==> config.mk <==
export PLATFORM = asap7
export DESIGN_NAME = button_press_detector
export DESIGN_NICKNAME = d
export VERILOG_FILES = /design/src/rtl/button_press_detector.sv
export SDC_FILE = /design/constraint.sdc
export NUM_CORES = 1
export LEC_CHECK = 0
export BUFFER_PORTS_ARGS = -buffer_cell BUFx2_ASAP7_75t_R
export CAP_MARGIN = 20
export CORE_MARGIN = 3
export CORE_UTILIZATION = 59
export CORNER = BC
export DETAILED_ROUTE_END_ITERATION = 8
export PLACE_DENSITY = 0.79
export SLEW_MARGIN = 30
export SYNTH_ARGS = -nofsm -noshare
export SYNTH_HDL_FRONTEND = slang
export SYNTH_SLANG_ARGS = --single-unit
==> constraint.sdc <==
# times in ps, capacitances in fF
create_clock -name i_clk -period 240 [get_ports i_clk]
set_clock_uncertainty 15 [all_clocks]
set_input_delay 36 -clock i_clk [delete_from_list [all_inputs] [get_ports i_clk]]
set_output_delay 36 -clock i_clk [all_outputs]
set_load 1 [all_outputs]
==> src/rtl/button_press_detector.sv <==
// Pushbutton conditioner: two-flop synchronizer, four-state debounce FSM, registered press/release/level strobes.
// Optional long-press pulse is compiled in with `define BUTTON_PRESS_DETECTOR_LONG_PRESS_EN.
module button_press_detector #(
    parameter int DEBOUNCE_CYCLES   = 500_000,
    parameter int LONG_PRESS_CYCLES = 50_000_000,
    parameter int ACTIVE_LOW        = 1
) (
    input  logic i_clk,
    input  logic i_rst_n,
    input  logic i_button,
    output logic o_press,
    output logic o_release,
    output logic o_level,
    output logic o_long_press
);

    localparam int               CNT_W    = $clog2(DEBOUNCE_CYCLES);
    // Entry into a wait state already consumes one stable sample, so the last count is D-2.
    localparam logic [CNT_W-1:0] CNT_LAST = CNT_W'(DEBOUNCE_CYCLES - 2);
    localparam logic             PIN_IDLE = (ACTIVE_LOW != 0) ? 1'b1 : 1'b0;

    typedef enum logic [1:0] {
        S_IDLE         = 2'b00,
        S_PRESS_WAIT   = 2'b01,
        S_HELD         = 2'b10,
        S_RELEASE_WAIT = 2'b11
    } state_t;

    logic             sync1_r;
    logic             sync2_r;
    logic             btn_s;
    state_t           state_r;
    state_t           state_s;
    logic [CNT_W-1:0] cnt_r;
    logic [CNT_W-1:0] cnt_s;
    logic             press_s;
    logic             release_s;
    logic             level_s;
    logic             press_r;
    logic             release_r;
    logic             level_r;

    // Metastability synchronizer, reset to the inactive pin level
    always_ff @(posedge i_clk or negedge i_rst_n) begin
        if (!i_rst_n) begin
            sync1_r <= PIN_IDLE;
            sync2_r <= PIN_IDLE;
        end else begin
            sync1_r <= i_button;
            sync2_r <= sync1_r;
        end
    end

    assign btn_s = (ACTIVE_LOW != 0) ? ~sync2_r : sync2_r;

    // Debounce next-state, counter and strobe decode
    always_comb begin
        state_s   = state_r;
        cnt_s     = cnt_r;
        press_s   = 1'b0;
        release_s = 1'b0;
        level_s   = level_r;
        case (state_r)
            S_IDLE: begin
                cnt_s = {CNT_W{1'b0}};
                if (btn_s) begin
                    state_s = S_PRESS_WAIT;
                end else begin
                    state_s = S_IDLE;
                end
            end
            S_PRESS_WAIT: begin
                if (!btn_s) begin
                    state_s = S_IDLE;
                    cnt_s   = {CNT_W{1'b0}};
                end else if (cnt_r == CNT_LAST) begin
                    state_s = S_HELD;
                    cnt_s   = {CNT_W{1'b0}};
                    press_s = 1'b1;
                    level_s = 1'b1;
                end else begin
                    cnt_s = cnt_r + CNT_W'(1);
                end
            end
            S_HELD: begin
                cnt_s = {CNT_W{1'b0}};
                if (!btn_s) begin
                    state_s = S_RELEASE_WAIT;
                end else begin
                    state_s = S_HELD;
                end
            end
            S_RELEASE_WAIT: begin
                if (btn_s) begin
                    state_s = S_HELD;
                    cnt_s   = {CNT_W{1'b0}};
                end else if (cnt_r == CNT_LAST) begin
                    state_s   = S_IDLE;
                    cnt_s     = {CNT_W{1'b0}};
                    release_s = 1'b1;
                    level_s   = 1'b0;
                end else begin
                    cnt_s = cnt_r + CNT_W'(1);
                end
            end
            default: begin
                state_s = S_IDLE;
                cnt_s   = {CNT_W{1'b0}};
                level_s = 1'b0;
            end
        endcase
    end

    // FSM state, counter and registered outputs
    always_ff @(posedge i_clk or negedge i_rst_n) begin
        if (!i_rst_n) begin
            state_r   <= S_IDLE;
            cnt_r     <= {CNT_W{1'b0}};
            press_r   <= 1'b0;
            release_r <= 1'b0;
            level_r   <= 1'b0;
        end else begin
            state_r   <= state_s;
            cnt_r     <= cnt_s;
            press_r   <= press_s;
            release_r <= release_s;
            level_r   <= level_s;
        end
    end

    assign o_press   = press_r;
    assign o_release = release_r;
    assign o_level   = level_r;

`ifdef BUTTON_PRESS_DETECTOR_LONG_PRESS_EN
    localparam int                HOLD_W   = $clog2(LONG_PRESS_CYCLES) + 1;
    localparam logic [HOLD_W-1:0] HOLD_MAX = HOLD_W'(LONG_PRESS_CYCLES);

    logic [HOLD_W-1:0] hold_r;
    logic [HOLD_W-1:0] hold_s;
    logic              long_s;
    logic              long_r;

    // Hold counter: runs while held, pauses during release debounce, saturates after one pulse
    always_comb begin
        hold_s = hold_r;
        long_s = 1'b0;
        case (state_r)
            S_HELD: begin
                if (hold_r != HOLD_MAX) begin
                    hold_s = hold_r + HOLD_W'(1);
                    long_s = (hold_r == (HOLD_MAX - HOLD_W'(1))) ? 1'b1 : 1'b0;
                end else begin
                    hold_s = hold_r;
                end
            end
            S_RELEASE_WAIT: begin
                if (state_s == S_IDLE) begin
                    hold_s = {HOLD_W{1'b0}};
                end else begin
                    hold_s = hold_r;
                end
            end
            default: begin
                hold_s = {HOLD_W{1'b0}};
            end
        endcase
    end

    // Long-press counter and pulse register
    always_ff @(posedge i_clk or negedge i_rst_n) begin
        if (!i_rst_n) begin
            hold_r <= {HOLD_W{1'b0}};
            long_r <= 1'b0;
        end else begin
            hold_r <= hold_s;
            long_r <= long_s;
        end
    end

    assign o_long_press = long_r;
`else
    assign o_long_press = 1'b0;
`endif

endmodule

==> results of run 1 <==
[metrics by stage]
step / total power, uW / area (um2) / hold slack [ps]
finish: 194 / 21.6 / 2.20
global route: 200 / 21.6 / 1.25
CTS: 195 / 21.6 / 2.94
detailed placement: 114 / 21.0 / 16.1
global placement: 114 / 21.0 / 15.9
floorplan: 109 / 19.5 / -4.79
[critical path, cell delays in order, from the launching register on]
cell,delay (ps)
DFFASRHQNx1,50
OR5x1,46
OR3x1,48
XOR2x2,34
AND2x2,14
[per-layer routing]
layer / vias to the layer above / GRT usage (%) / wire, um
M1: 446 / - / -
M5: 0 / 0.623 / 2
M7: - / 0 / 0
M2: 647 / 5.59 / 112
M6: 0 / 0 / 0
M3: 44 / 5.11 / 138
M4: 4 / 1.18 / 25
[power groups by stage]
stage / Clock, uW / Combinational [uW] / Sequential, uW
floorplan: 0 / 10.1 / 99.4
global placement: 0 / 14.8 / 98.8
detailed placement: 0 / 14.9 / 98.8
CTS: 83.7 / 16.0 / 95.7
global route: 87.0 / 17.3 / 95.8
finish: 82.5 / 16.2 / 95.7
[sequential cells by signal, indices dropped and copies added, names as in the netlist]
signal,cells
state_r,2
sync2_r,1
o_level,1
o_release,1
sync1_r,1
o_press,1
cnt_r,19
[cell usage after synthesis, drive strengths merged]
cell type	number
NOR3	1
OR2	5
AND2	6
OR3	7
OA21	1
NAND2	7
INV	11
AND3	11
NOR2	2
TIELO	1
OR5	7
TIEHI	1
OA211	4
DFFASRHQN	26
XOR2	4
BUF	4
OA31	1
OAI21	8
AO21	1
XNOR2	2
OR4	5
[timing repair]
| item | CTS | global route |
|---|---|---|
| hold endpoints to repair | 25 | 0 |
| setup buffers | 0 | 0 |
| gates resized for setup | 0 | 0 |
| hold buffers | 3 | 0 |
| endpoints found under the setup margin | 0 | 0 |
[cell type report]
class                           instances  area (um2)  area share [%]
Inverter                               11       0.481            2.22
Multi-Input combinational cell         72        7.60            35.1
Timing Repair Buffer                   13        1.02            4.72
Tap cell                               38        1.11            5.12
Clock buffer                            4       0.394            1.82
Tie cell                               27        1.18            5.46
Sequential cell                        26        9.86            45.6
[cell families (layout without fill, tap and decap cells)]
kind of cell / after synthesis / after routing / synth area share, %
other: 2 / 27 / 0.474
xor gates and xnor gates: 6 / 6 / 5.22
and+or+nand+nor: 51 / 51 / 26.2
DFF: 26 / 26 / 53.4
buffers and inverters: 15 / 28 / 4.90
AOI/OAI and AO/OA: 15 / 15 / 9.80
[how the worst max path moves through the flow]
stage / slack, ps / cells after the start / from / to
2_1_floorplan: 25 / 5 / cnt_r[0] / cnt_r[10]
6_report: 16 / 4 / cnt_r[1] / cnt_r[12]
5_1_grt: 12 / 4 / cnt_r[1] / cnt_r[12]
4_1_cts: 19 / 4 / cnt_r[1] / cnt_r[12]
3_5_place_dp: 23 / 4 / cnt_r[15] / cnt_r[15]
3_3_place_gp: 25 / 4 / cnt_r[15] / cnt_r[15]
==> results by group, run 1 <==
Timing
  • Count of pins over their slew limit: 0
  • Worst Tran Pin Value: approximately 83 ps
  • Final hold violation count: 0
  • Fmax: 4470 MHz
  • Setup violators final: 0
  • Headroom to the max-slew limit: 74.1%
  • Total negative slack: 0 ps
  • Min cycle time layout: roughly 220 ps
  • Final period utilization: between 90% and 100%
  • RSZ-0062 raised after global routing: no
  • Setup WS post-layout: between 15 and 20 ps

Clocking
  • Worst-Skew Late Latency: 38 ps
  • Root Driver: BUFx2
  • CTS Buffer Depth: 2
  • TritonCTS buffer count: 3
  • H-tree depth: 1
  • Reg clk slew, reported paths: approximately 32 ps
  • # clock sinks: 26
  • TritonCTS clock tree: built

Job
  • Max cap viols: 0

Worst setup path
  • CP Class: register to register
  • FF-to-FF Start: cnt_r[1]
  • Worst R2R Path Depth: 4
  • R2R Path End: cnt_r[12]
  • Worst setup EP type: register
  • CP Launch Type: register
  • FF-to-FF setup slack: between 15 and 20 ps
  • Required @ worst endpoint: 249 ps
  • Crit path max fanout: 10
  • Critical Path AT: ~230 ps

GRT
  • GRT Overall Usage: under 10%
  • Grt total ovfl: 0
  • Largest net degree at the start of global routing: 27
  • Vias in the first global route: around 1100
  • First-pass GRT wire length: 471 um

Route
  • Antenna-violating nets left: 0
  • Vias/cell: about 6.0
  • Drc violations: 0
  • WL/cell: approximately 1.5 um
  • DR vias: 1141
  • Routed wire length: between 200 and 300 um
  • Initial DRC count: 20
  • Drt pass-1 iters: 3

Logic synthesis
  • Sequential fraction of the synthesis area: a little over half
  • Area contributors post-synth: DFFASRHQNx1, AND3x1, OAI21x1, OR5x1, XOR2x2
  • Area share of the largest cell type after synthesis: 53.4%
  • Post-Synthesis Cells: approximately 120
  • Register bit total from synthesis: 26
  • Syn Area/Cell: 0.160 um2
  • Yosys cell types: 25
  • Ys Warns: 1
  • Synth area leader: DFFASRHQNx1
  • Mapped Area: 18.4 um2

Run status
  • Status: complete, no violations

Placement
  • IO buf count: 5
  • Gpl congestion: approximately 0.47
  • Dpl hpwl: between 200 and 250 um
  • Post-placement setup slack: about 23 ps
  • Total placed cells including tap cells: approximately 180

Finish
  • Final core occ: about 76%
  • Final nets: 157
  • Fraction of layout instances using a drive strength above 1: a little over a quarter
  • # diodes: 0
  • Commonest cells after routing, fill and taps aside: DFFASRHQNx1, TIEHIx1, INVx1, AND3x1, BUFx2
  • Layout area overhead: 17.3%
  • Final cell count without fillers: around 190
  • FILL cells: 145

Min path
  • Worst min path class: input port to register
  • Min-Delay Endpoint: sync1_r
  • Worst hold stages: 3
  • Hold_sp: i_button

Pwr
  • Power share of the sequential group: 49.2%
  • Internal power: approximately 140 uW
  • Switching power: between 50 and 60 uW
  • Gate power share: about 8.3%
  • Pwr/cell area: around 9000 nW/um2
  • Power share of the clock group: 42.4%
  • Leakage: roughly 0.0093 uW
  • Net Sw Frac: between 30% and 40%
  • VDD IR max: 5.34 mV

Die
  • Chip Width: 11.6 um
  • Core area: roughly 29 um2
  • Die height: around 12 um
  • Initial Util: 64.6%
  • Num rows: 19
  • # IOs: 7
  • Die area: approximately 130 um2
Power figures use the tool's default switching activity.
==> run 2, diff against run 1 <==
--- a/config.mk
+++ b/config.mk
@@ -11,7 +11,7 @@
 export CORE_UTILIZATION = 59
 export CORNER = BC
 export DETAILED_ROUTE_END_ITERATION = 8
-export PLACE_DENSITY = 0.79
+export PLACE_DENSITY = 0.84
 export SLEW_MARGIN = 30
 export SYNTH_ARGS = -nofsm -noshare
 export SYNTH_HDL_FRONTEND = slang
==> run 2 against run 1 <==
Effect of this change:
- sequential share of layout area rose by 0.94 points
- final cell count down 2.1%
- non-clock buffer count down 3
- clock power down 24%
- critical path depth stayed put
- setup slack worse by 3.2 ps
- sequential power rose by 0.7%
- hold slack better by 0.46 ps
- count of clock-buffer cells in the layout down 1
- first-iteration DRC count is 40% higher
- maximum frequency shrank 1.4%
- via count grew 0.35%
- critical path type unchanged
- largest cell class unchanged
- largest power group unchanged
==> results by group, run 2 (synthesis results as in run 1) <==
Worst setup path
  • Crit path max fanout: 10 (unchanged)
  • CP Class: register to register (unchanged)
  • FF-to-FF Start: cnt_r[0] (was cnt_r[1])
  • FF-to-FF setup slack: 13 ps (was 16 ps)
  • R2R Path End: cnt_r[12] (unchanged)
  • Required @ worst endpoint: 249 ps (about the same)
  • CP Launch Type: register (unchanged)
  • Critical Path AT: 236 ps (was 233 ps)
  • Worst R2R Path Depth: 4 (unchanged)
  • Worst setup EP type: register (unchanged)

Timing
  • RSZ-0062 raised after global routing: no (unchanged)
  • Worst Tran Pin Value: 86.8 ps (was 82.8 ps)
  • Final hold violation count: 0 (unchanged)
  • Min cycle time layout: 227 ps (was 224 ps)
  • Total negative slack: 0 ps (unchanged)
  • Final period utilization: 94.6% (was 93.3%)
  • Headroom to the max-slew limit: 72.9% (was 74.1%)
  • Setup violators final: 0 (unchanged)
  • Count of pins over their slew limit: 0 (unchanged)
  • Fmax: 4400 MHz (was 4470 MHz)
  • Setup WS post-layout: 12.9 ps (was 16.1 ps)

Clocking
  • Worst-Skew Late Latency: 37 ps (was 38 ps)
  • CTS Buffer Depth: 2 (unchanged)
  • Post-CTS Resized: 0 (unchanged)
  • Hold buffers post-CTS: 3 (unchanged)
  • TritonCTS buffer count: 3 (unchanged)
  • Root Driver: BUFx2 (unchanged)
  • H-tree depth: 1 (unchanged)
  • Reg clk slew, reported paths: 30 ps (was 32 ps)
  • # clock sinks: 26 (unchanged)
  • Postcts setup bufs: 0 (unchanged)
  • TritonCTS clock tree: built (unchanged)

GRT
  • Vias in the first global route: 1054 (was 1077)
  • Grt total ovfl: 0 (unchanged)
  • GRT Overall Usage: 2.66% (was 2.58%)
  • First-pass GRT wire length: 482 um (was 471 um)
  • Largest net degree at the start of global routing: 27 (unchanged)

Finish
  • Biggest regs: cnt_r (19), state_r (2) (unchanged)
  • Top reg by flops: cnt_r (unchanged)
  • # diodes: 0 (unchanged)
  • Layout area overhead: 14.9% (was 17.3%)
  • Commonest cells after routing, fill and taps aside: DFFASRHQNx1, TIEHIx1, INVx1, AND3x1, BUFx2 (unchanged)
  • Final cell count without fillers: 187 (was 191)
  • Number of flip-flops in the largest register: 19 (unchanged)
  • Fraction of layout instances using a drive strength above 1: 24.8% (was 26.8%)
  • Final nets: 154 (was 157)
  • FILL cells: 145 (unchanged)

Route
  • Drc violations: 0 (unchanged)
  • Routed wire length: 291 um (was 278 um)
  • Vias/cell: 6.12 (was 5.97)
  • Drt pass-1 iters: 2 (was 3)
  • Initial DRC count: 28 (was 20)
  • Antenna-violating nets left: 0 (unchanged)
  • DR vias: 1145 (was 1141)
  • WL/cell: 1.56 um (was 1.46 um)

Die
  • Die height: 11.6 um (unchanged)
  • Core area: 28.5 um2 (unchanged)
  • Chip Width: 11.6 um (unchanged)
  • # IOs: 7 (unchanged)
  • Initial Util: 64.6% (unchanged)
  • Die area: 134 um2 (unchanged)
  • Num rows: 19 (unchanged)

Pwr
  • VDD IR max: 4.69 mV (was 5.34 mV)
  • Leakage: 0.00874 uW (was 0.00929 uW)
  • Pwr/cell area: 8180 nW/um2 (was 8980 nW/um2)

Job
  • Max cap viols: 0 (unchanged)

Placement
  • Post-placement setup slack: 20.2 ps (was 23.4 ps)
  • IO buf count: 5 (unchanged)
  • Dpl hpwl: 216 um (was 208 um)
  • Total placed cells including tap cells: 181 (was 184)
  • Gpl congestion: 0.479 (was 0.474)

Min path
  • Worst min path class: input port to async pin (was input port to register)

Run status
  • Status: complete, no violations (unchanged)
## run 2: cell count changes in the layout (fill, tap and decap cells not counted)
cell / before / now
BUFx3: 5 / 2
BUFx8: 1 / 0
## run 2: power breakdown
| group | internal [uW] | total, uW | switching (uW) | leakage (uW) |
|---|---|---|---|---|
| registers | 94.5 | 96.4 | 1.94 | 0.00265 |
| logic | 4.21 | 14.6 | 10.4 | 0.00595 |
| clock network | 17.2 | 62.3 | 45.1 | 0.000130 |
## run 2: how the worst max path moves through the flow
stage	startpoint	to	slack, ps	cells after the start
2_1_floorplan	cnt_r[0]	cnt_r[10]	25	5
3_3_place_gp	cnt_r[15]	cnt_r[15]	22	4
3_5_place_dp	cnt_r[0]	cnt_r[12]	20	4
4_1_cts	cnt_r[0]	cnt_r[12]	15	4
5_1_grt	cnt_r[0]	cnt_r[12]	10	4
6_report	cnt_r[0]	cnt_r[12]	13	4
## run 2: area by class of cell
cell class / count / area [um2] / share of cell area, %
Multi-Input combinational cell: 72 / 7.60 / 35.8
Clock buffer: 3 / 0.219 / 1.03
Tie cell: 27 / 1.18 / 5.57
Timing Repair Buffer: 10 / 0.758 / 3.58
Inverter: 11 / 0.481 / 2.27
Sequential cell: 26 / 9.86 / 46.5
Tap cell: 38 / 1.11 / 5.23
## run 2: critical path, stage by stage (launching register included)
cell,delay (ps)
DFFASRHQNx1,61
OR5x1,42
OR3x1,46
XOR2x2,34
AND2x2,14
## run 2: stage by stage
step,hold slack [ps],instance area [um2],total power [uW],util [%]
2_1_floorplan,-4.79,19.5,109,-
3_3_place_gp,15.9,20.8,113,72.8
6_report,2.65,21.2,173,74.3
3_5_place_dp,16.7,20.8,113,72.8
5_1_grt,2.88,21.2,179,74.3
4_1_cts,3.61,21.2,174,74.3
## run 2: metal layers
metal | track usage, % | vias to the layer above | wire [um]
M2 | 5.59 | 643 | 111
M3 | 5.26 | 57 | 148
M5 | 0.889 | 0 | 5
M6 | 0 | 0 | 0
M7 | 0 | - | 0
M1 | - | 439 | -
M4 | 1.18 | 6 | 25
==> run 3, diff against run 2 <==
--- a/config.mk
+++ b/config.mk
@@ -5,13 +5,14 @@
 export SDC_FILE = /design/constraint.sdc
 export NUM_CORES = 1
 export LEC_CHECK = 0
+export ABC_AREA = 1
 export BUFFER_PORTS_ARGS = -buffer_cell BUFx2_ASAP7_75t_R
 export CAP_MARGIN = 20
 export CORE_MARGIN = 3
-export CORE_UTILIZATION = 59
+export CORE_UTILIZATION = 61
 export CORNER = BC
 export DETAILED_ROUTE_END_ITERATION = 8
-export PLACE_DENSITY = 0.84
+export PLACE_DENSITY_LB_ADDON = 0.25
 export SLEW_MARGIN = 30
 export SYNTH_ARGS = -nofsm -noshare
 export SYNTH_HDL_FRONTEND = slang
==> run 3 against run 2 <==
Effect of this change:
- flip-flop and latch count is the same
- maximum frequency grew 5.0%
- routed wire length grew 13%
- area after synthesis grew 31%
- sequential power is essentially flat
- critical path depth grew 1
- via count grew 18%
- synthesized cell count grew 42%
- total power grew 6.6%
- critical endpoint is now cnt_r[17]
- register-to-register slack gained 11 ps
- global-route usage grew 0.22 points
==> results by group, run 3 <==
Route
  • Vias/cell: 5.59 (was 6.12)
  • Routed wire length: 330 um (was 291 um)
  • WL/cell: 1.36 um (was 1.56 um)
  • DR vias: 1353 (was 1145)
  • Drt pass-1 iters: 2 (unchanged)
  • Antenna-violating nets left: 0 (unchanged)
  • Initial DRC count: 17 (was 28)
  • Drc violations: 0 (unchanged)

Job
  • Max cap viols: 0 (unchanged)

Die
  • Die area: 151 um2 (was 134 um2)
  • Initial Util: 65.0% (was 64.6%)
  • Die height: 12.3 um (was 11.6 um)
  • # IOs: 7 (unchanged)
  • Chip Width: 12.3 um (was 11.6 um)
  • Core area: 37.2 um2 (was 28.5 um2)
  • Num rows: 22 (was 19)

Placement
  • Total placed cells including tap cells: 235 (was 181)
  • DP Area: 26.6 um2 (was 20.8 um2)
  • IO buf count: 5 (unchanged)
  • Dpl hpwl: 266 um (was 216 um)
  • Gpl congestion: 0.486 (was 0.479)

Pwr
  • Total power: 185 uW (was 173 uW)
  • VDD IR max: 2.45 mV (was 4.69 mV)
  • Gate power share: 9.8% (was 8.4%)
  • Power share of the sequential group: 52.3% (was 55.6%)
  • Pwr/cell area: 6810 nW/um2 (was 8180 nW/um2)
  • Internal power: 119 uW (was 116 uW)
  • Power share of the clock group: 37.9% (was 36.0%)
  • Net Sw Frac: 35.7% (was 33.2%)
  • Leakage: 0.0120 uW (was 0.00874 uW)
  • Switching power: 65.9 uW (was 57.5 uW)

Logic synthesis
  • Sequential fraction of the synthesis area: 40.7% (was 53.4%)
  • Primary FF master, synth: DFFASRHQNx1 (unchanged)
  • Area share of the largest cell type after synthesis: 40.7% (was 53.4%)
  • Yosys cell types: 23 (was 25)
  • Most common library cells after synthesis: NOR2x1, DFFASRHQNx1, INVx1 (was DFFASRHQNx1, AND3x1, INVx1)
  • Post-Synthesis Cells: 163 (was 115)
  • Register bit total from synthesis: 26 (unchanged)
  • Ys Warns: 1 (unchanged)
  • Syn Area/Cell: 0.148 um2 (was 0.160 um2)
  • Synth async-reset ratio: 100% (unchanged)
  • Area contributors post-synth: DFFASRHQNx1, NOR2x1, NAND2x1, XOR2x2, NOR2x2 (was DFFASRHQNx1, AND3x1, OAI21x1, OR5x1, XOR2x2)
  • Mapped Area: 24.2 um2 (was 18.4 um2)
  • Synth area leader: DFFASRHQNx1 (unchanged)
  • Count leader, synth: NOR2x1 (was DFFASRHQNx1)

Worst setup path
  • CP max stage delay: 61 ps (about the same)
  • Worst path slowest cell: DFFASRHQNx1 (unchanged)
  • CP Launch Type: register (unchanged)
  • Crit path max fanout: 18 (was 10)
  • Cell family with most CP delay: simple AND/OR/NAND/NOR gates (unchanged)
  • Required @ worst endpoint: 248 ps (was 249 ps)
  • Worst-path cell chain: NAND3x1 -> INVx8 -> NAND3x2 -> NAND2x2 -> AOI21x1 (was OR5x1 -> OR3x1 -> XOR2x2 -> AND2x2)
  • Crit path buf inv count: 1 (was 0)
  • CP Class: register to register (unchanged)
  • Worst setup EP type: register (unchanged)
  • Critical Path AT: 225 ps (was 236 ps)

Finish
  • Fraction of layout instances using a drive strength above 1: 23.7% (was 24.8%)
  • Final nets: 202 (was 154)
  • Sequential cell area: 9.86 um2 (unchanged)
  • # diodes: 0 (unchanged)
  • Final cell count without fillers: 242 (was 187)
  • Biggest regs: cnt_r (19), state_r (2) (unchanged)
  • Top reg by flops: cnt_r (unchanged)
  • Number of flip-flops in the largest register: 19 (unchanged)
  • Layout area overhead: 12.1% (was 14.9%)
  • FILL cells: 190 (was 145)
  • Commonest non-fill, non-tap cell in the layout: NOR2x1
  • Post-layout instance area: 27.1 um2 (was 21.2 um2)
  • Commonest cells after routing, fill and taps aside: NOR2x1, DFFASRHQNx1, TIEHIx1, INVx1, NAND2x1 (was DFFASRHQNx1, TIEHIx1, INVx1, AND3x1, BUFx2)
  • Multi-input gate area: 12.6 um2 (was 7.60 um2)
  • Final core occ: 72.8% (was 74.3%)

GRT
  • GRT Overall Usage: 2.88% (was 2.66%)
  • First-pass GRT wire length: 589 um (was 482 um)
  • Largest net degree at the start of global routing: 27 (unchanged)
  • Vias in the first global route: 1324 (was 1054)
  • Grt total ovfl: 0 (unchanged)

Run status
  • Status: complete, no violations (unchanged)

Timing
  • Final hold violation count: 0 (unchanged)
  • Setup violators final: 0 (unchanged)
  • Fmax: 4620 MHz (was 4400 MHz)
  • Min cycle time layout: 216 ps (was 227 ps)
  • Worst Tran Pin Value: 91.2 ps (was 86.8 ps)
  • Final period utilization: 90.1% (was 94.6%)
  • Headroom to the max-slew limit: 71.5% (was 72.9%)
  • Count of pins over their slew limit: 0 (unchanged)
  • Total negative slack: 0 ps (unchanged)
  • RSZ-0062 raised after global routing: no (unchanged)

Clocking
  • H-tree depth: 1 (unchanged)
  • Worst-Skew Late Latency: 38 ps (was 37 ps)
  • Postcts setup bufs: 0 (unchanged)
  • Post-CTS Resized: 0 (unchanged)
  • # clock sinks: 26 (unchanged)
  • TritonCTS buffer count: 3 (unchanged)
  • TritonCTS clock tree: built (unchanged)
  • CTS Buffer Depth: 2 (unchanged)
  • Reg clk slew, reported paths: 33 ps (was 30 ps)
  • Root Driver: BUFx2 (unchanged)

Min path
  • Worst min path class: input port to async pin (unchanged)
==> run 3: worst paths after layout <==
path	from	to	slack, ps	depth (start not counted)
max	cnt_r[6]	cnt_r[17]	24	5
min	i_rst_n	o_release	2	2
max reg2reg	cnt_r[6]	cnt_r[17]	24	5
min reg2reg	sync1_r	sync2_r	19	1
max in group asynchronous	i_rst_n	sync1_r	166	2
min in group i_clk	i_button	sync1_r	3	3
==> run 3: through the flow <==
step / worst slack (ps) / hold slack, ps
finish: 23.8 / 1.64
global route: 18.5 / 1.31
floorplan: 39.2 / -4.79
CTS: 24.4 / 1.74
global placement: 33.0 / 15.9
detailed placement: 30.6 / 18.6
==> run 3: area by class of cell <==
type / instances / share of cell area [%]
tie cells: 27 / 4.36
clock inverters: 1 / 0.269
inverters: 24 / 4.41
repair buffers: 9 / 2.47
multi-input cells: 108 / 46.6
well taps: 44 / 4.73
clock buffers: 3 / 0.807
flip-flops and latches: 26 / 36.4
==> run 3: kinds of logic (layout without fill, tap and decap cells) <==
family | Yosys count | count (layout) | synth area share, %
simple gates | 82 | 82 | 37.5
buf+inv | 27 | 37 | 6.69
flops | 26 | 26 | 40.7
compound gates | 14 | 14 | 6.75
xor+xnor | 12 | 12 | 7.96
other cells | 2 | 27 | 0.362
==> run 3: per-layer routing <==
metal / global-route usage [%] / routed length (um) / share of wire, % / vias up
M1: - / - / - / 535
M2: 6.47 / 130 / 39 / 765
M3: 5.87 / 171 / 52 / 49
M4: 0.925 / 25 / 7.6 / 4
M5: 0.565 / 3 / 0.91 / 0
M6: 0 / 0 / 0 / 0
M7: 0 / 0 / 0 / -
==> run 3: power groups by stage <==
stage	clock, uW	combinational (uW)	sequential [uW]
floorplan	0	15.5	99.0
global placement	0	16.8	99.7
detailed placement	0	16.9	99.8
CTS	71.6	18.0	96.6
global route	75.7	19.4	96.8
finish	70.0	18.1	96.6
==> run 3: repair_timing <==
| action | in CTS | in global routing |
|---|---|---|
| endpoints found under the setup margin | 0 | 0 |
| hold endpoints to repair | 25 | 0 |
| hold buffers | 3 | 0 |
